This design was run with modified .lib files in place of the original ASAP7 PDK's. Gate delays, capacitances and power were changed (see the excerpt below), so these are not the results of the original ASAP7. The PDK's .lef, .gds and wire RC files are unchanged.

==> src/rtl/bcd_pkg.sv <==
// Shared types and helpers for the sequential binary-to-BCD converter.
// Latency: n/a (declarations only).
// Backpressure: n/a.
package bcd_pkg;

    typedef enum logic [1:0] {
        IDLE  = 2'd0,
        SHIFT = 2'd1,
        DONE  = 2'd2
    } state_t;

    localparam int         NIBBLE_W      = 4;
    localparam logic [3:0] BCD_MAX_DIGIT = 4'd9;

    // Decimal digits needed to print the largest value of a 'width'-bit word.
    function automatic int min_digits(input int width);
        longint unsigned v;
        int              n;
        v = (64'd1 << width) - 64'd1;
        n = 1;
        while (v >= 64'd10) begin
            v = v / 64'd10;
            n = n + 1;
        end
        return n;
    endfunction

endpackage

==> src/rtl/bcd_digit_adj.sv <==
// One double-dabble digit correction: add 3 to a BCD nibble that is 5 or more.
// Latency: combinational.
// Backpressure: none (pure function of its input).
module bcd_digit_adj
    import bcd_pkg::*;
(
    input  logic [NIBBLE_W-1:0] nib_i,
    output logic [NIBBLE_W-1:0] nib_o
);

    // Pre-shift correction so the following doubling carries into the next digit.
    always_comb begin
        nib_o = (nib_i >= 4'd5) ? nib_i + 4'd3 : nib_i;
    end

endmodule

==> src/rtl/bcd_convert_seq.sv <==
// Iterative double-dabble binary-to-BCD converter, one input bit per clock.
// Latency: BIN_W cycles from accept to out_valid; one result per BIN_W+2 cycles.
// Backpressure: out_ready low holds DONE with frozen outputs; no input accepted until the result is taken.
module bcd_convert_seq
    import bcd_pkg::*;
#(
    parameter int BIN_W  = 12,
    parameter int DIGITS = 4
) (
    input  logic                         clk,
    input  logic                         rst_n,
    input  logic                         in_valid,
    output logic                         in_ready,
    input  logic [BIN_W-1:0]             in_bin,
    output logic                         out_valid,
    input  logic                         out_ready,
    output logic [NIBBLE_W*DIGITS-1:0]   out_bcd,
    output logic                         out_ovf,
    output logic [DIGITS-1:0]            out_blank,
    output logic                         busy
);

    localparam int             BCD_W    = NIBBLE_W * DIGITS;
    localparam int             CNT_W    = $clog2(BIN_W + 1);
    localparam logic [CNT_W-1:0] LAST_CNT = CNT_W'(BIN_W - 1);
    // When DIGITS covers every representable input, overflow cannot occur.
    localparam bit             OVF_POSSIBLE = (DIGITS < min_digits(BIN_W));

    if (BIN_W < 1 || BIN_W > 32) begin : g_bad_bin_w
        $fatal(1, "bcd_convert_seq: BIN_W=%0d outside 1..32", BIN_W);
    end
    if (DIGITS < 1 || DIGITS > 10) begin : g_bad_digits
        $fatal(1, "bcd_convert_seq: DIGITS=%0d outside 1..10", DIGITS);
    end

    state_t             state_q,     state_d;
    logic [BIN_W-1:0]   bin_q,       bin_d;
    logic [BCD_W-1:0]   bcd_q,       bcd_d;
    logic               sticky_q,    sticky_d;
    logic [CNT_W-1:0]   cnt_q,       cnt_d;
    logic [BCD_W-1:0]   out_bcd_q,   out_bcd_d;
    logic               out_ovf_q,   out_ovf_d;
    logic [DIGITS-1:0]  out_blank_q, out_blank_d;

    logic [BCD_W-1:0]   adj;
    logic [BCD_W-1:0]   shifted;
    logic [BCD_W-1:0]   nines;
    logic [BCD_W-1:0]   fin_bcd;
    logic               fin_ovf;
    logic               nib_bad;
    logic [DIGITS-1:0]  fin_blank;

    for (genvar g = 0; g < DIGITS; g++) begin : g_adj
        bcd_digit_adj u_adj (
            .nib_i (bcd_q[NIBBLE_W*g +: NIBBLE_W]),
            .nib_o (adj[NIBBLE_W*g +: NIBBLE_W])
        );
    end

    // One iteration's shift result plus the saturated final value seen on the last edge.
    always_comb begin
        shifted = {adj[BCD_W-2:0], bin_q[BIN_W-1]};
        nib_bad = 1'b0;
        nines   = '0;
        for (int k = 0; k < DIGITS; k++) begin
            nines[NIBBLE_W*k +: NIBBLE_W] = BCD_MAX_DIGIT;
            if (shifted[NIBBLE_W*k +: NIBBLE_W] > BCD_MAX_DIGIT) begin
                nib_bad = 1'b1;
            end
        end
        fin_ovf = OVF_POSSIBLE && (sticky_q || adj[BCD_W-1] || nib_bad);
        fin_bcd = fin_ovf ? nines : shifted;
    end

    // Leading-zero mask: digit k blanks when it and everything above it is zero.
    assign fin_blank[0] = 1'b0;
    for (genvar k = 1; k < DIGITS; k++) begin : g_blank
        assign fin_blank[k] = (fin_bcd[BCD_W-1:NIBBLE_W*k] == '0);
    end

    // Next-state and datapath updates; result registers load only on entry to DONE.
    always_comb begin
        state_d     = state_q;
        bin_d       = bin_q;
        bcd_d       = bcd_q;
        sticky_d    = sticky_q;
        cnt_d       = cnt_q;
        out_bcd_d   = out_bcd_q;
        out_ovf_d   = out_ovf_q;
        out_blank_d = out_blank_q;
        unique case (state_q)
            IDLE: begin
                if (in_valid) begin
                    bin_d    = in_bin;
                    bcd_d    = '0;
                    sticky_d = 1'b0;
                    cnt_d    = '0;
                    state_d  = SHIFT;
                end
            end
            SHIFT: begin
                bcd_d    = shifted;
                bin_d    = bin_q << 1;
                sticky_d = sticky_q | adj[BCD_W-1];
                cnt_d    = cnt_q + CNT_W'(1);
                if (cnt_q == LAST_CNT) begin
                    state_d     = DONE;
                    out_bcd_d   = fin_bcd;
                    out_ovf_d   = fin_ovf;
                    out_blank_d = fin_blank;
                end
            end
            DONE: begin
                if (out_ready) begin
                    state_d = IDLE;
                end
            end
            default: state_d = IDLE;
        endcase
    end

    // State and datapath registers with synchronous active-low reset.
    always_ff @(posedge clk) begin
        if (!rst_n) begin
            state_q     <= IDLE;
            bin_q       <= '0;
            bcd_q       <= '0;
            sticky_q    <= 1'b0;
            cnt_q       <= '0;
            out_bcd_q   <= '0;
            out_ovf_q   <= 1'b0;
            out_blank_q <= '0;
        end else begin
            state_q     <= state_d;
            bin_q       <= bin_d;
            bcd_q       <= bcd_d;
            sticky_q    <= sticky_d;
            cnt_q       <= cnt_d;
            out_bcd_q   <= out_bcd_d;
            out_ovf_q   <= out_ovf_d;
            out_blank_q <= out_blank_d;
        end
    end

    assign in_ready  = (state_q == IDLE);
    assign out_valid = (state_q == DONE);
    assign busy      = (state_q == SHIFT);
    assign out_bcd   = out_bcd_q;
    assign out_ovf   = out_ovf_q;
    assign out_blank = out_blank_q;

endmodule

==> config.mk <==
export PLATFORM = asap7
export DESIGN_NAME = bcd_convert_seq
export DESIGN_NICKNAME = d
export VERILOG_FILES = /design/src/rtl/bcd_pkg.sv /design/src/rtl/bcd_digit_adj.sv /design/src/rtl/bcd_convert_seq.sv
export SDC_FILE = /design/constraint.sdc
export NUM_CORES = 1
export LEC_CHECK = 0
export BUFFER_PORTS_ARGS = -buffer_cell BUFx2_ASAP7_75t_R
export CAP_MARGIN = 20
export CORE_MARGIN = 1.5
export CORE_UTILIZATION = 40
export CORNER = WC
export DETAILED_ROUTE_END_ITERATION = 7
export PLACE_DENSITY_LB_ADDON = 0.12
export SLEW_MARGIN = 10
export SYNTH_ARGS = -nofsm -noshare
export SYNTH_HDL_FRONTEND = slang
export SYNTH_SLANG_ARGS = --single-unit
export TNS_END_PERCENT = 1
export WC_NLDM_LIB_FILES = /design/modified/asap7sc7p5t_AO_RVT_SS_nldm_211120.lib /design/modified/asap7sc7p5t_INVBUF_RVT_SS_nldm_220122.lib /design/modified/asap7sc7p5t_OA_RVT_SS_nldm_211120.lib /design/modified/asap7sc7p5t_SIMPLE_RVT_SS_nldm_211120.lib /design/modified/asap7sc7p5t_SEQ_RVT_SS_nldm_220123.lib
==> constraint.sdc <==
# times in ps, capacitances in fF
create_clock -name clk -period 520 [get_ports clk]
set_clock_uncertainty 10 [all_clocks]
set_input_delay 104 -clock clk [delete_from_list [all_inputs] [get_ports clk]]
set_output_delay 104 -clock clk [all_outputs]
set_load 10 [all_outputs]
==> asap7_excerpts/config.mk <==
# Some lines of asap7/config.mk
# The design's config.mk overrides what is set with ?=.
export DONT_USE_CELLS          = *x1p*_ASAP7* *xp*_ASAP7*
export DONT_USE_CELLS          += SDF* ICG*
export IO_PLACER_H             ?= M4
export IO_PLACER_V             ?= M5
export PLACE_DENSITY ?= 0.60
export MIN_ROUTING_LAYER       ?= M2
export MIN_CLK_ROUTING_LAYER   ?= M4
export MAX_ROUTING_LAYER       ?= M7
==> asap7_excerpts/tech.lef <==
# Some lines of asap7/lef/asap7_tech_1x_201209.lef
LAYER M2
  TYPE ROUTING ;
  DIRECTION HORIZONTAL ;
  WIDTH 0.018 ;
  PITCH 0.045 0.036 ;
END M2
LAYER M3
  TYPE ROUTING ;
  DIRECTION VERTICAL ;
  PITCH 0.036 ;
  WIDTH 0.018 ;
END M3
LAYER M4
  TYPE ROUTING ;
  DIRECTION HORIZONTAL ;
  PITCH 0.048 ;
  WIDTH 0.024 ;
END M4
LAYER M5
  TYPE ROUTING ;
  DIRECTION VERTICAL ;
  PITCH 0.048 ;
  WIDTH 0.024 ;
END M5
LAYER M6
  TYPE ROUTING ;
  DIRECTION HORIZONTAL ;
  PITCH 0.064 ;
  WIDTH 0.032 ;
END M6
LAYER M7
  TYPE ROUTING ;
  DIRECTION VERTICAL ;
  PITCH 0.064 ;
  WIDTH 0.032 ;
  TYPE ROUTING ;
  DIRECTION VERTICAL ;
END M7
# Some lines of asap7/lef/asap7sc7p5t_28_R_1x_220121a.lef
SITE asap7sc7p5t
  CLASS CORE ;
  SIZE 0.054 BY 0.270 ;
END asap7sc7p5t
==> asap7_excerpts/setRC.tcl <==
# Some lines of asap7/setRC.tcl
# kohm/um and fF/um, for estimates until the routed wires are extracted.
set_layer_rc -layer M2 -resistance 4.62311E-02 -capacitance 1.84542E-01
set_layer_rc -layer M3 -resistance 3.63251E-02 -capacitance 1.53955E-01
set_layer_rc -layer M4 -resistance 2.03083E-02 -capacitance 1.89434E-01
set_layer_rc -layer M5 -resistance 1.93005E-02 -capacitance 1.71593E-01
set_layer_rc -layer M6 -resistance 1.18619E-02 -capacitance 1.76146E-01
set_layer_rc -layer M7 -resistance 1.25311E-02 -capacitance 1.47030E-01
set_wire_rc -signal -resistance 3.23151E-02 -capacitance 1.73323E-01
set_wire_rc -clock -resistance 5.13971E-02 -capacitance 1.44549E-01
==> asap7_excerpts/modified/cells.lib <==
/* modified .lib: these are not the original PDK's values */
/* Excerpt of the modified library that the flow read. Cells: for some kinds of gate, the type with
   the most total area after synthesis of the first run. Some cells of the worst setup path after
   synthesis of the first run are included. Delay tables are given for some arcs of that path, cut
   to the rows and columns near its slews and loads. Where several tables fit an arc's edges, the
   slowest sets its delay; tables that set no delay on this path are left out. Further tables are
   examples, with their first few index points only. All files have the units and conditions of the
   first. Other cells, attributes and tables are omitted. */
/* /design/modified/asap7sc7p5t_AO_RVT_SS_nldm_211120.lib (modified) */
library (asap7sc7p5t_AO_RVT_SS_nldm_211120) {
  delay_model : table_lookup;
  capacitive_load_unit (1,ff);
  leakage_power_unit : "1pW";
  time_unit : "1ps";
  voltage_unit : "1V";
  input_threshold_pct_fall : 50;
  input_threshold_pct_rise : 50;
  nom_voltage : 0.63;
  output_threshold_pct_fall : 50;
  output_threshold_pct_rise : 50;
  slew_lower_threshold_pct_fall : 10;
  slew_lower_threshold_pct_rise : 10;
  slew_upper_threshold_pct_fall : 90;
  slew_upper_threshold_pct_rise : 90;
  lu_table_template (delay_template_7x7_x1) {
    variable_1 : input_net_transition;
    variable_2 : total_output_net_capacitance;
  }
  cell (AO21x1_ASAP7_75t_R) {
    area : 0.08748;
    pin (Y) {
      direction : output;
      function : "(A1 * A2) + (B)";
      timing () {
        related_pin : "A2";
        timing_sense : positive_unate;
        timing_type : combinational;
        cell_fall (delay_template_7x7_x1) {
          index_1 ("40, 80");
          index_2 ("0.72, 1.44");
          values ( \
            "37.6832, 42.1072", \
            "45.3714, 50.1522" \
          );
        }
      }
    }
    pin (A1) {
      direction : input;
      capacitance : 0.41675;
    }
    pin (A2) {
      direction : input;
      capacitance : 0.427884;
    }
    pin (B) {
      direction : input;
      capacitance : 0.428604;
    }
  }
  cell (AOI211x1_ASAP7_75t_R) {
    area : 0.17496;
    leakage_power () {
      value : 1797.88;
    }
    pin (Y) {
      direction : output;
      function : "(!A1 * !B * !C) + (!A2 * !B * !C)";
    }
    pin (A1) {
      direction : input;
      capacitance : 0.616192;
    }
    pin (A2) {
      direction : input;
      capacitance : 0.682718;
    }
    pin (B) {
      direction : input;
      capacitance : 0.664294;
    }
    pin (C) {
      direction : input;
      capacitance : 0.732571;
    }
  }
}
/* /design/modified/asap7sc7p5t_INVBUF_RVT_SS_nldm_220122.lib (modified) */
library (asap7sc7p5t_INVBUF_RVT_SS_nldm_211120) {
  lu_table_template (delay_template_7x7_x1) {
    variable_1 : input_net_transition;
    variable_2 : total_output_net_capacitance;
  }
  cell (BUFx2_ASAP7_75t_R) {
    area : 0.0729;
    leakage_power () {
      value : 2093.35;
    }
    pin (Y) {
      direction : output;
      function : "A";
    }
    pin (A) {
      direction : input;
      capacitance : 0.37481;
    }
  }
  cell (BUFx6f_ASAP7_75t_R) {
    area : 0.1458;
    pin (Y) {
      direction : output;
      function : "A";
      timing () {
        related_pin : "A";
        timing_sense : positive_unate;
        timing_type : combinational;
        cell_rise (delay_template_7x7_x1) {
          index_1 ("5, 10, 20, 40");
          index_2 ("2.88, 5.76, 11.52");
          values ( \
            "18.6855, 22.1324, 28.248", \
            "20.4162, 23.9218, 29.9864", \
            "23.7422, 27.1603, 33.2242", \
            "29.7382, 33.1346, 39.2858" \
          );
        }
      }
    }
    pin (A) {
      direction : input;
      capacitance : 0.828238;
    }
  }
  cell (INVx1_ASAP7_75t_R) {
    area : 0.04374;
    leakage_power () {
      value : 749.587;
    }
    pin (Y) {
      direction : output;
      function : "!A";
      timing () {
        related_pin : "A";
        timing_sense : negative_unate;
        timing_type : combinational;
        cell_rise (delay_template_7x7_x1) {
          index_1 ("5, 10");
          index_2 ("0.72, 1.44, 2.88");
          values ( \
            "13.513, 19.8877, 32.475", \
            "15.9195, 22.3381, 34.9399" \
          );
        }
      }
    }
    pin (A) {
      direction : input;
      capacitance : 0.457225;
    }
  }
}
/* /design/modified/asap7sc7p5t_OA_RVT_SS_nldm_211120.lib (modified) */
library (asap7sc7p5t_OA_RVT_SS_nldm_211120) {
  lu_table_template (delay_template_7x7_x1) {
    variable_1 : input_net_transition;
    variable_2 : total_output_net_capacitance;
  }
  power_lut_template (power_template_7x7_x1) {
    variable_1 : input_transition_time;
    variable_2 : total_output_net_capacitance;
  }
  cell (OA211x2_ASAP7_75t_R) {
    area : 0.11664;
    leakage_power () {
      value : 2110.04;
    }
    pin (Y) {
      direction : output;
      function : "(A1 * B * C) + (A2 * B * C)";
      timing () {
        related_pin : "A1";
        timing_sense : positive_unate;
        timing_type : combinational;
        cell_rise (delay_template_7x7_x1) {
          index_1 ("5, 10, 20");
          index_2 ("1.44, 2.88, 5.76");
          values ( \
            "35.9422, 42.1405, 52.5159", \
            "37.2603, 43.4434, 53.8314", \
            "40.0736, 46.2747, 56.6445" \
          );
        }
      }
      internal_power () {
        related_pin : "C";
        when : "(!A1 * A2 * B)";
        rise_power (power_template_7x7_x1) {
          index_1 ("5, 10, 20");
          index_2 ("1.44, 2.88, 5.76");
          values ( \
            "0.149972, 0.153902, 0.15949", \
            "0.149267, 0.153209, 0.158849", \
            "0.148025, 0.15228, 0.157841" \
          );
        }
      }
    }
    pin (A1) {
      direction : input;
      capacitance : 0.321288;
    }
    pin (A2) {
      direction : input;
      capacitance : 0.341796;
    }
    pin (B) {
      direction : input;
      capacitance : 0.259109;
    }
    pin (C) {
      direction : input;
      capacitance : 0.266361;
    }
  }
}
/* /design/modified/asap7sc7p5t_SIMPLE_RVT_SS_nldm_211120.lib (modified) */
library (asap7sc7p5t_SIMPLE_RVT_SS_nldm_211120) {
  lu_table_template (delay_template_7x7_x1) {
    variable_1 : input_net_transition;
    variable_2 : total_output_net_capacitance;
  }
  power_lut_template (power_template_7x7_x1) {
    variable_1 : input_transition_time;
    variable_2 : total_output_net_capacitance;
  }
  cell (AND2x2_ASAP7_75t_R) {
    area : 0.08748;
    leakage_power () {
      value : 2393.97;
    }
    pin (Y) {
      direction : output;
      function : "(A * B)";
    }
    pin (A) {
      direction : input;
      capacitance : 0.331147;
    }
    pin (B) {
      direction : input;
      capacitance : 0.362887;
    }
  }
  cell (AND5x1_ASAP7_75t_R) {
    area : 0.11664;
    pin (Y) {
      direction : output;
      function : "(A * B * C * D * E)";
      timing () {
        related_pin : "E";
        timing_sense : positive_unate;
        timing_type : combinational;
        cell_rise (delay_template_7x7_x1) {
          index_1 ("20, 40");
          index_2 ("5.76, 11.52");
          values ( \
            "138.496, 193.662", \
            "143.246, 198.426" \
          );
        }
      }
    }
    pin (A) {
      direction : input;
      capacitance : 0.355958;
    }
    pin (B) {
      direction : input;
      capacitance : 0.320484;
    }
    pin (C) {
      direction : input;
      capacitance : 0.319504;
    }
    pin (D) {
      direction : input;
      capacitance : 0.319291;
    }
    pin (E) {
      direction : input;
      capacitance : 0.347426;
    }
  }
  cell (NAND2x1_ASAP7_75t_R) {
    area : 0.08748;
    leakage_power () {
      value : 642.537;
    }
    pin (Y) {
      direction : output;
      function : "(!A) + (!B)";
      timing () {
        related_pin : "A";
        timing_sense : negative_unate;
        timing_type : combinational;
        cell_rise (delay_template_7x7_x1) {
          index_1 ("5, 10");
          index_2 ("0.72, 1.44, 2.88");
          values ( \
            "12.3789, 16.3041, 23.989", \
            "13.7386, 17.6975, 25.4143" \
          );
        }
      }
      internal_power () {
        related_pin : "B";
        rise_power (power_template_7x7_x1) {
          index_1 ("5, 10");
          index_2 ("0.72, 1.44, 2.88");
          values ( \
            "0.11148, 0.114967, 0.117504", \
            "0.106902, 0.111268, 0.114292" \
          );
        }
      }
    }
    pin (A) {
      direction : input;
      capacitance : 0.878654;
    }
    pin (B) {
      direction : input;
      capacitance : 0.878222;
    }
  }
  cell (NOR2x1_ASAP7_75t_R) {
    area : 0.08748;
    leakage_power () {
      value : 1514.83;
    }
    pin (Y) {
      direction : output;
      function : "(!A * !B)";
      timing () {
        related_pin : "A";
        timing_sense : negative_unate;
        timing_type : combinational;
        cell_rise (delay_template_7x7_x1) {
          index_1 ("5, 10, 20");
          index_2 ("0.72, 1.44");
          values ( \
            "19.662, 26.2187", \
            "21.9633, 28.5686", \
            "25.9471, 32.6017" \
          );
        }
      }
    }
    pin (A) {
      direction : input;
      capacitance : 0.629937;
    }
    pin (B) {
      direction : input;
      capacitance : 0.640288;
    }
  }
  cell (OR2x2_ASAP7_75t_R) {
    area : 0.08748;
    leakage_power () {
      value : 1649.88;
    }
    pin (Y) {
      direction : output;
      function : "(A) + (B)";
      timing () {
        related_pin : "B";
        timing_sense : positive_unate;
        timing_type : combinational;
        cell_rise (delay_template_7x7_x1) {
          index_1 ("20, 40");
          index_2 ("1.44, 2.88, 5.76");
          values ( \
            "30.5854, 35.8706, 45.5015", \
            "37.4611, 42.7268, 52.329" \
          );
        }
      }
    }
    pin (A) {
      direction : input;
      capacitance : 0.312202;
    }
    pin (B) {
      direction : input;
      capacitance : 0.321302;
    }
  }
  cell (TIELOx1_ASAP7_75t_R) {
    area : 0.04374;
    leakage_power () {
      value : 1.50156;
    }
    pin (L) {
      direction : output;
      function : "0";
    }
  }
  cell (XNOR2x2_ASAP7_75t_R) {
    area : 0.16038;
    leakage_power () {
      value : 2033.58;
    }
    pin (Y) {
      direction : output;
      function : "(A * B) + (!A * !B)";
      timing () {
        related_pin : "B";
        timing_sense : negative_unate;
        timing_type : combinational;
        when : "!A";
        cell_rise (delay_template_7x7_x1) {
          index_1 ("10, 20, 40");
          index_2 ("1.44, 2.88, 5.76");
          values ( \
            "42.5039, 47.5843, 56.9183", \
            "45.3775, 50.45, 59.8062", \
            "50.8331, 55.9143, 65.3972" \
          );
        }
      }
    }
    pin (A) {
      direction : input;
      capacitance : 0.748819;
    }
    pin (B) {
      direction : input;
      capacitance : 0.712797;
    }
  }
}
/* /design/modified/asap7sc7p5t_SEQ_RVT_SS_nldm_220123.lib (modified) */
library (asap7sc7p5t_SEQ_RVT_SS_nldm_220123) {
  lu_table_template (delay_template_7x7) {
    variable_1 : input_net_transition;
    variable_2 : total_output_net_capacitance;
  }
  power_lut_template (passive_power_template_7x1) {
    variable_1 : input_transition_time;
  }
  cell (DFFHQNx1_ASAP7_75t_R) {
    area : 0.2916;
    leakage_power () {
      value : 3651.96;
    }
    pin (QN) {
      direction : output;
      function : "IQN";
      timing () {
        related_pin : "CLK";
        timing_sense : non_unate;
        timing_type : rising_edge;
        cell_fall (delay_template_7x7) {
          index_1 ("5, 10");
          index_2 ("2.88, 5.76");
          values ( \
            "93.0393, 112.65", \
            "94.9156, 114.532" \
          );
        }
      }
    }
    pin (CLK) {
      direction : input;
      capacitance : 0.401974;
      internal_power () {
        when : "(!D * !QN)";
        fall_power (passive_power_template_7x1) {
          index_1 ("5, 10");
          values ( \
            "0.397146, 0.395295" \
          );
        }
      }
    }
    pin (D) {
      direction : input;
      capacitance : 0.472253;
    }
    ff (IQN,IQNN) {
      clocked_on : "CLK";
      next_state : "!D";
    }
  }
}
Results with the modified .lib:
The excerpt's cells in the synthesized netlist of the first run
- cells by type (library cell ; count ; area of all instances (µm²)):
    DFFHQNx1 ; 53 ; 15.455
    OA211x2 ; 27 ; 3.149
    NAND2x1 ; 34 ; 2.974
    BUFx2 ; 37 ; 2.697
    AOI211x1 ; 11 ; 1.925
    AND2x2 ; 21 ; 1.837
    INVx1 ; 36 ; 1.575
    AO21x1 ; 12 ; 1.050
    XNOR2x2 ; 4 ; 0.642
    NOR2x1 ; 7 ; 0.612
    OR2x2 ; 7 ; 0.612
    BUFx6f ; 4 ; 0.583
    AND5x1 ; 2 ; 0.233
    TIELOx1 ; 1 ; 0.044
    other types (17) ; 58 ; 6.721
    all cells ; 314 ; 40.110

Cell delays on the worst setup path before layout of the first run
Ideal clock, no wire load.
- path type: reg-to-reg
- clock arrival at the launching flip-flop: 0.0 ps
- arcs (library cell ; arc ; edge in and out ; input transition (ps) ; load (fF) ; arc delay (ps) ; arrival at the output (ps)):
    DFFHQNx1 ; CLK->QN ; rise->fall ; 0.0 ; 3.11 ; 92.7 ; 92.7
    AO21x1 ; A2->Y ; fall->fall ; 58.8 ; 0.64 ; 40.8 ; 133.6
    XNOR2x2 ; B->Y ; fall->rise ; 15.4 ; 2.03 ; 46.2 ; 179.7
    AND5x1 ; B->Y ; rise->rise ; 24.0 ; 0.35 ; 81.5 ; 261.2
    AND5x1 ; E->Y ; rise->rise ; 30.5 ; 0.74 ; 92.9 ; 354.1
    OR2x2 ; B->Y ; rise->rise ; 38.5 ; 0.83 ; 34.7 ; 388.8
    BUFx6f ; A->Y ; rise->rise ; 13.5 ; 0.47 ; 18.7 ; 407.5
- arrival time: 407.5 ps
- data required time: 482.6 ps
- setup slack: 75.1 ps

Results with the modified .lib:
==> qor.csv, run 1 <==
metric,value,unit
status,"finished, final reports clean",
insertion_delay,74,ps
slew_viol_final,0,
path_clk_slew,57,ps
io_buffers,37,
critical_path_class,register to primary output,
worst_slew_pin_slew,201,ps
nets,337,
drtAntennaViolNets,0,
end_kind,primary output,
yosysSeqAreaShare,38.5,%
ys_seq_elements,53,
fin_tns_setup,0,ps
synthCells,314,
cts_buffer_depth,2,
fp.dieArea,169,um^2
crit_slowest_cell,DFFHQNx1,
coreArea,97.1,um^2
wl,672,um
yosys-top-cells-area,"DFFHQNx1 39%, OA211x2 7.9%, NAND2x1 7.4%, BUFx2 6.7%, AOI211x1 4.8%",
synth_cell_types,31,
synthAdderAreaFrac,0,%
startpoint_type,register,
rsz0062_at_grt,false,
setup_violations,0,
max-slew-margin-rel,37.0,%
yosysWarnings,1,
crit_path_cell_trace,INVx2 > NAND2x2 > INVx1 > BUFx2,
min_period_over_period,94.2,%
crit_path_max_incr_delay,101,ps
ff2ff_setup_slack,72,ps
p_leak,585,nW
period_minus_slack,490,ps
grt_usage,4.95,%
fmax,2.04,GHz
dr.first_iter.drc_count,76,
gp_congestion,0.510,
placed_cell_area,42.2,um^2
die_height,13.0,um
required,406,ps
htreeDepth,2,
synth-compound-area-share,26.5,%
grt_pass1_wl,1090,um
cts_tree,built,
syn_avg_cell_area,0.128,um^2
vias_per_cell,6.39,
cts-root-buf,BUFx2,
overflow,0,
synth_top_cell_area_share,38.5,%
hold_viol_final,0,
detail_route.first_pass.iterations,3,
synth_xor_area_share,2.04,%
die_w,13.0,um
fin_util,44.2,%
num_antenna_cells,0,
route.vias.total,2513,
synth_top_area_cell,DFFHQNx1,
grt_start_max_net_pins,39,
numCtsBuffers,5,
grt_pass1_vias,2375,
rows,36,
dp_hpwl,479,um
drc,0,
drive_gt1_share,39.3,%
cts_sinks,53,
num_io_pins,40,
ir_worst_vdd,1.04,mV
powerDensity,3300,nW/um^2
wl_per_cell,1.71,um
hold_class,input port to register,
final_area,42.9,um^2
synth_area,40.1,um^2
crit_fanout,10,
arrival,376,ps
cts_hold_buf,0,
synth_comb_area_leader,compound AO/OA/AOI/OAI gates,
area_growth,6.94,%
max_cap_violations,0,
start_util,41.3,%
yosys.area_share.simple,20.2,%
## report_power, final
part / switching (mW) / total (mW) / internal, mW
registers: 0.00140 / 0.0870 / 0.0855
clock network: 0.0268 / 0.0383 / 0.0116
logic: 0.00902 / 0.0164 / 0.00694
## cell usage in the layout, fill, tap and decap left out
cell,instances
AND2x2,21
AND3x1,6
AND4x1,2
AND5x1,2
AO21x1,12
AO21x2,1
AO22x1,1
AO32x1,4
AOI211x1,11
AOI21x1,5
BUFx2,42
BUFx6f,6
DFFHQNx1,53
INVx1,36
INVx2,1
INVx5,1
NAND2x1,33
NAND2x2,1
NAND3x1,3
NOR2x1,7
NOR2x2,1
OA211x2,27
OA21x2,12
OA22x2,2
OAI21x1,2
OAI22x1,10
OR2x2,7
OR3x1,3
OR4x1,2
TIELOx1,2
XNOR2x1,1
XNOR2x2,4
## metal layers
layer | track usage [%] | vias up | wire length (um)
M1 | - | 1041 | -
M2 | 12.1 | 1359 | 321
M3 | 8.69 | 96 | 275
M4 | 2.22 | 17 | 57
M5 | 1.30 | 0 | 17
M6 | 0 | 0 | 0
M7 | 0 | - | 0
## worst max-delay path, delay by kind of cell (launching register included)
family | cells | cell delay [ps]
AND/OR/NAND/NOR | 1 | 34
buffers and inverters | 3 | 167
flip-flops | 1 | 101
## kinds of logic (layout without fill, tap and decap cells)
family | after synthesis | count (layout)
flip-flops | 53 | 53
other | 1 | 2
AND/OR/NAND/NOR | 88 | 88
AO/OA/AOI/OAI | 87 | 87
buffers and inverters | 80 | 86
XOR/XNOR | 5 | 5
## area by class of cell
cell class | instances | area [um^2]
Timing Repair Buffer | 42 | 3.43
Sequential cell | 53 | 15.5
Tap cell | 72 | 2.10
Multi-Input combinational cell | 180 | 19.6
Tie cell | 2 | 0.0875
Fill cell | 502 | 54.2
Inverter | 37 | 1.63
Clock inverter | 1 | 0.102
Clock buffer | 6 | 0.510
## worst paths after layout
check,startpoint,endpoint,cells past startpoint
hold / removal,out_ready,state_q[1]$_SDFFE_PN0P_,3
hold reg to reg,bin_q[3]$_SDFFE_PN0P_,bin_q[3]$_SDFFE_PN0P_,1
setup / recovery,state_q[0]$_SDFFE_PN0P_,busy,4
setup reg to reg,bcd_q[10]$_SDFFE_PN0P_,out_blank[2]$_SDFFE_PN0P_,5
## flip-flops by register name, indices dropped and copies added (netlist names)
register and cells:
out_bcd 16, state_q 2, bin_q 12, bcd_q 16
cnt_q 4, out_blank 3
## cells in the mapped netlist
master     n
AO22x1     1
OR2x2      7
NAND3x1    3
DFFHQNx1  53
AOI21x1    5
OR3x1      3
OA22x2     2
AO21x1    12
OA211x2   27
AO32x1     4
NOR2x1     7
AND2x2    21
BUFx3      2
BUFx2     37
OAI22x1   10
INVx2      1
XNOR2x1    1
OR4x1      2
XNOR2x2    4
AND5x1     2
NAND2x1   34
OA21x2    12
BUFx6f     4
TIELOx1    1
NOR2x2     1
AOI211x1  11
AND4x1     2
OAI21x1    2
AO21x2     1
INVx1     36
AND3x1     6
## per-stage QoR
stage / setup WS (ps) / hold slack [ps] / cells / power, mW
6_report: 30.4 / 43.3 / 393 / 0.142
5_1_grt: 2.58 / 35.5 / 393 / 0.147
4_1_cts: 25.6 / 39.0 / 393 / 0.144
3_5_place_dp: 77.2 / 71.5 / 386 / 0.107
3_3_place_gp: 81.8 / 71.7 / 386 / 0.107
2_1_floorplan: 75.1 / 68.6 / 315 / 0.104
## repair_timing
action	4_1_cts	5_1_grt
endpoints found under the setup margin	1	0
resized for setup	1	0
endpoints found under the hold margin	0	0
setup buffers	0	0
Note: power is estimated with default switching activity, not from simulation.
==> run 2: changes to the inputs <==
==> constraint.sdc (replaced) <==
# times in ps, capacitances in fF
create_clock -name clk -period 520 [get_ports clk]
set_clock_uncertainty 10 [all_clocks]
set_input_delay 104 -clock clk [delete_from_list [all_inputs] [get_ports clk]]
set_output_delay 104 -clock clk [all_outputs]
set_load 5 [all_outputs]
Results with the modified .lib:
==> run 2 against run 1 <==
Count of clock-buffer cells in the layout rose by 1. Final area rose by 0.54%. Clock power barely moved. Via count fell by 0.64%. Sequential cell count did not move. Global-route usage rose by 0.14 points. Worst hold slack improved by 2.5 ps. Register-to-register slack got worse by 2 ps. Utilization rose by 0.24 points. Maximum frequency rose by 0.22%. Critical path depth rose by 1. Largest cell class unchanged. Largest power group unchanged. Highest routed layer unchanged.
==> qor.csv, run 2 (synthesis gave the netlist of run 1 again) <==
metric,value,unit,change
min_period_over_period,94.0,%,-0.21 points
cts_hold_buf,0,,unchanged
htreeDepth,2,,unchanged
nets,339,,+0.59%
num_antenna_cells,0,,unchanged
final_cells,395,,+0.51%
max-slew-margin-rel,57.6,%,+21 points
required,406,ps,about the same
path_clk_slew,55,ps,-2 ps
fmax,2.05,GHz,+0.22%
power_switching,0.0352,mW,-5.3%
place_ws,77.7,ps,+0.481 ps
fp.dieArea,169,um^2,unchanged
cts_buffer_depth,2,,unchanged
fin_util,44.4,%,+0.24 points
crit_path_cell_trace,INVx2 > NAND2x1 > BUFx6f > INVx1 > BUFx2,,
numCtsBuffers,5,,unchanged
power_frac_clock,27.2,%,about the same
p_leak,592,nW,+1.1%
power.internal,0.106,mW,+1.7%
layout_commonest_cell,DFFHQNx1,,
crit_path_max_incr_delay,99,ps,-2 ps
num_io_pins,40,,unchanged
wl_m3,294,um,+6.9%
hold_class,input port to register,,
route.vias.total,2497,,-0.64%
drive_gt1_share,39.3,%,+0.067 points
cts_setup_buffers,0,,unchanged
wirelength_m2,312,um,-2.8%
worst_slew_pin_slew,136,ps,-65.8 ps
busiest_layer,M2,,
startpoint_type,register,,
gp_congestion,0.526,,+3.3%
grtUsagem2,12.6,%,+0.42 points
cp_top_family,buffers and inverters,,
rows,36,,unchanged
hold_viol_final,0,,unchanged
drc,0,,unchanged
die_w,13.0,um,unchanged
end_kind,primary output,,
p_comb_share,11.3,%,-0.3 points
detail_route.first_pass.iterations,4,,+1
die_height,13.0,um,unchanged
rsz0062_at_grt,false,,
fillers,513,,+2.2%
dp_hpwl,484,um,+1.1%
fin_tns_setup,0,ps,unchanged
power,0.142,mW,-0.14%
insertion_delay,73,ps,about the same
grt_start_max_net_pins,39,,unchanged
grt_util_m3,8.96,%,+0.27 points
powerDensity,3280,nW/um^2,-0.68%
crit_buf_inv,4,,+1
wl_per_cell,1.72,um,+0.68%
setup_slack,31.4,ps,+1.09 ps
grt_usage,5.09,%,+0.14 points
dr.first_iter.drc_count,60,,-21%
setup_violations,0,,unchanged
coreArea,97.1,um^2,unchanged
m4_usage,2.12,%,-0.095 points
cts_sinks,53,,unchanged
overflow,0,,unchanged
max_cap_violations,0,,unchanged
wl,680,um,+1.2%
crit_slowest_cell,DFFHQNx1,,
final-seq-area,15.5,um^2,unchanged
area_growth,7.52,%,
vias_per_cell,6.32,,-1.1%
status,"finished, final reports clean",,
io_buffers,37,,unchanged
period_minus_slack,489,ps,-1.09 ps
dp.cells,388,,+0.52%
arrival,375,ps,about the same
critical_path_class,register to primary output,,
wl_m4,54,um,-5.3%
power_frac_seq,61.4,%,about the same
drtAntennaViolNets,0,,unchanged
grt_pass1_wl,1120,um,+2.7%
switching_share,24.9,%,-1.4 points
multi_input_area,19.5,um^2,-0.30%
crit_fanout,12,,+2
cts-root-buf,BUFx2,,
grt_pass1_vias,2372,,-0.13%
ir_worst_vdd,1.15,mV,+10%
start_util,41.3,%,unchanged
post_cts_resized,0,,-1
cts_tree,built,,
final_cell_mix,"53 x DFFHQNx1, 42 x BUFx2, 36 x INVx1",,
slew_viol_final,0,,unchanged
-- run 2: changes by cell type in the layout (fill, tap and decap cells not counted), sizes merged --
cell,previous run,this run
INV,38,37
BUF,48,51
-- run 2: final timing paths --
path                                              start                   endpoint  slack [ps]  cells after the start
worst max-delay path            state_q[0]$_SDFFE_PN0P_                       busy          31                      5
worst max register to register   bcd_q[11]$_SDFFE_PN0P_  out_blank[2]$_SDFFE_PN0P_          69                      5
worst min register to register    bin_q[9]$_SDFFE_PN0P_      bin_q[9]$_SDFFE_PN0P_          71                      1
worst min-delay path                          out_ready    state_q[1]$_SDFFE_PN0P_          46                      3
-- run 2: final cells by class --
cell class,count,area share (%)
multi-input cells,180,45.3
flip-flops and latches,53,35.8
repair buffers,44,8.62
well taps,72,4.87
inverters,37,3.79
clock buffers,7,1.42
tie cells,2,0.203
-- run 2: tightest hold or removal path: cells and delay by family --
kind            cells  cell delay (ps)
buf+inv             1               18
compound gates      1               12
simple gates        1               22
-- run 2: through the flow --
stage                     hold slack [ps]  instance area (um^2)
final                                45.8                  43.1
after global placement               71.3                  42.5
after floorplan                      68.6                  40.2
after detailed placement             71.7                  42.5
after CTS                            44.1                  43.1
after global routing                 40.6                  43.1
-- run 2: power groups by stage --
stage / combinational [mW] / clock [mW] / sequential, mW
after floorplan: 0.0132 / 0 / 0.0903
after global placement: 0.0162 / 0 / 0.0905
after detailed placement: 0.0162 / 0 / 0.0905
after CTS: 0.0162 / 0.0398 / 0.0870
after global routing: 0.0171 / 0.0427 / 0.0872
final: 0.0160 / 0.0386 / 0.0870
-- run 2: per-layer routing --
layer	vias up	share of wire, %
M1	1046	-
M6	0	0
M2	1330	46
M4	18	7.9
M7	-	0
M3	103	43
M5	0	2.5
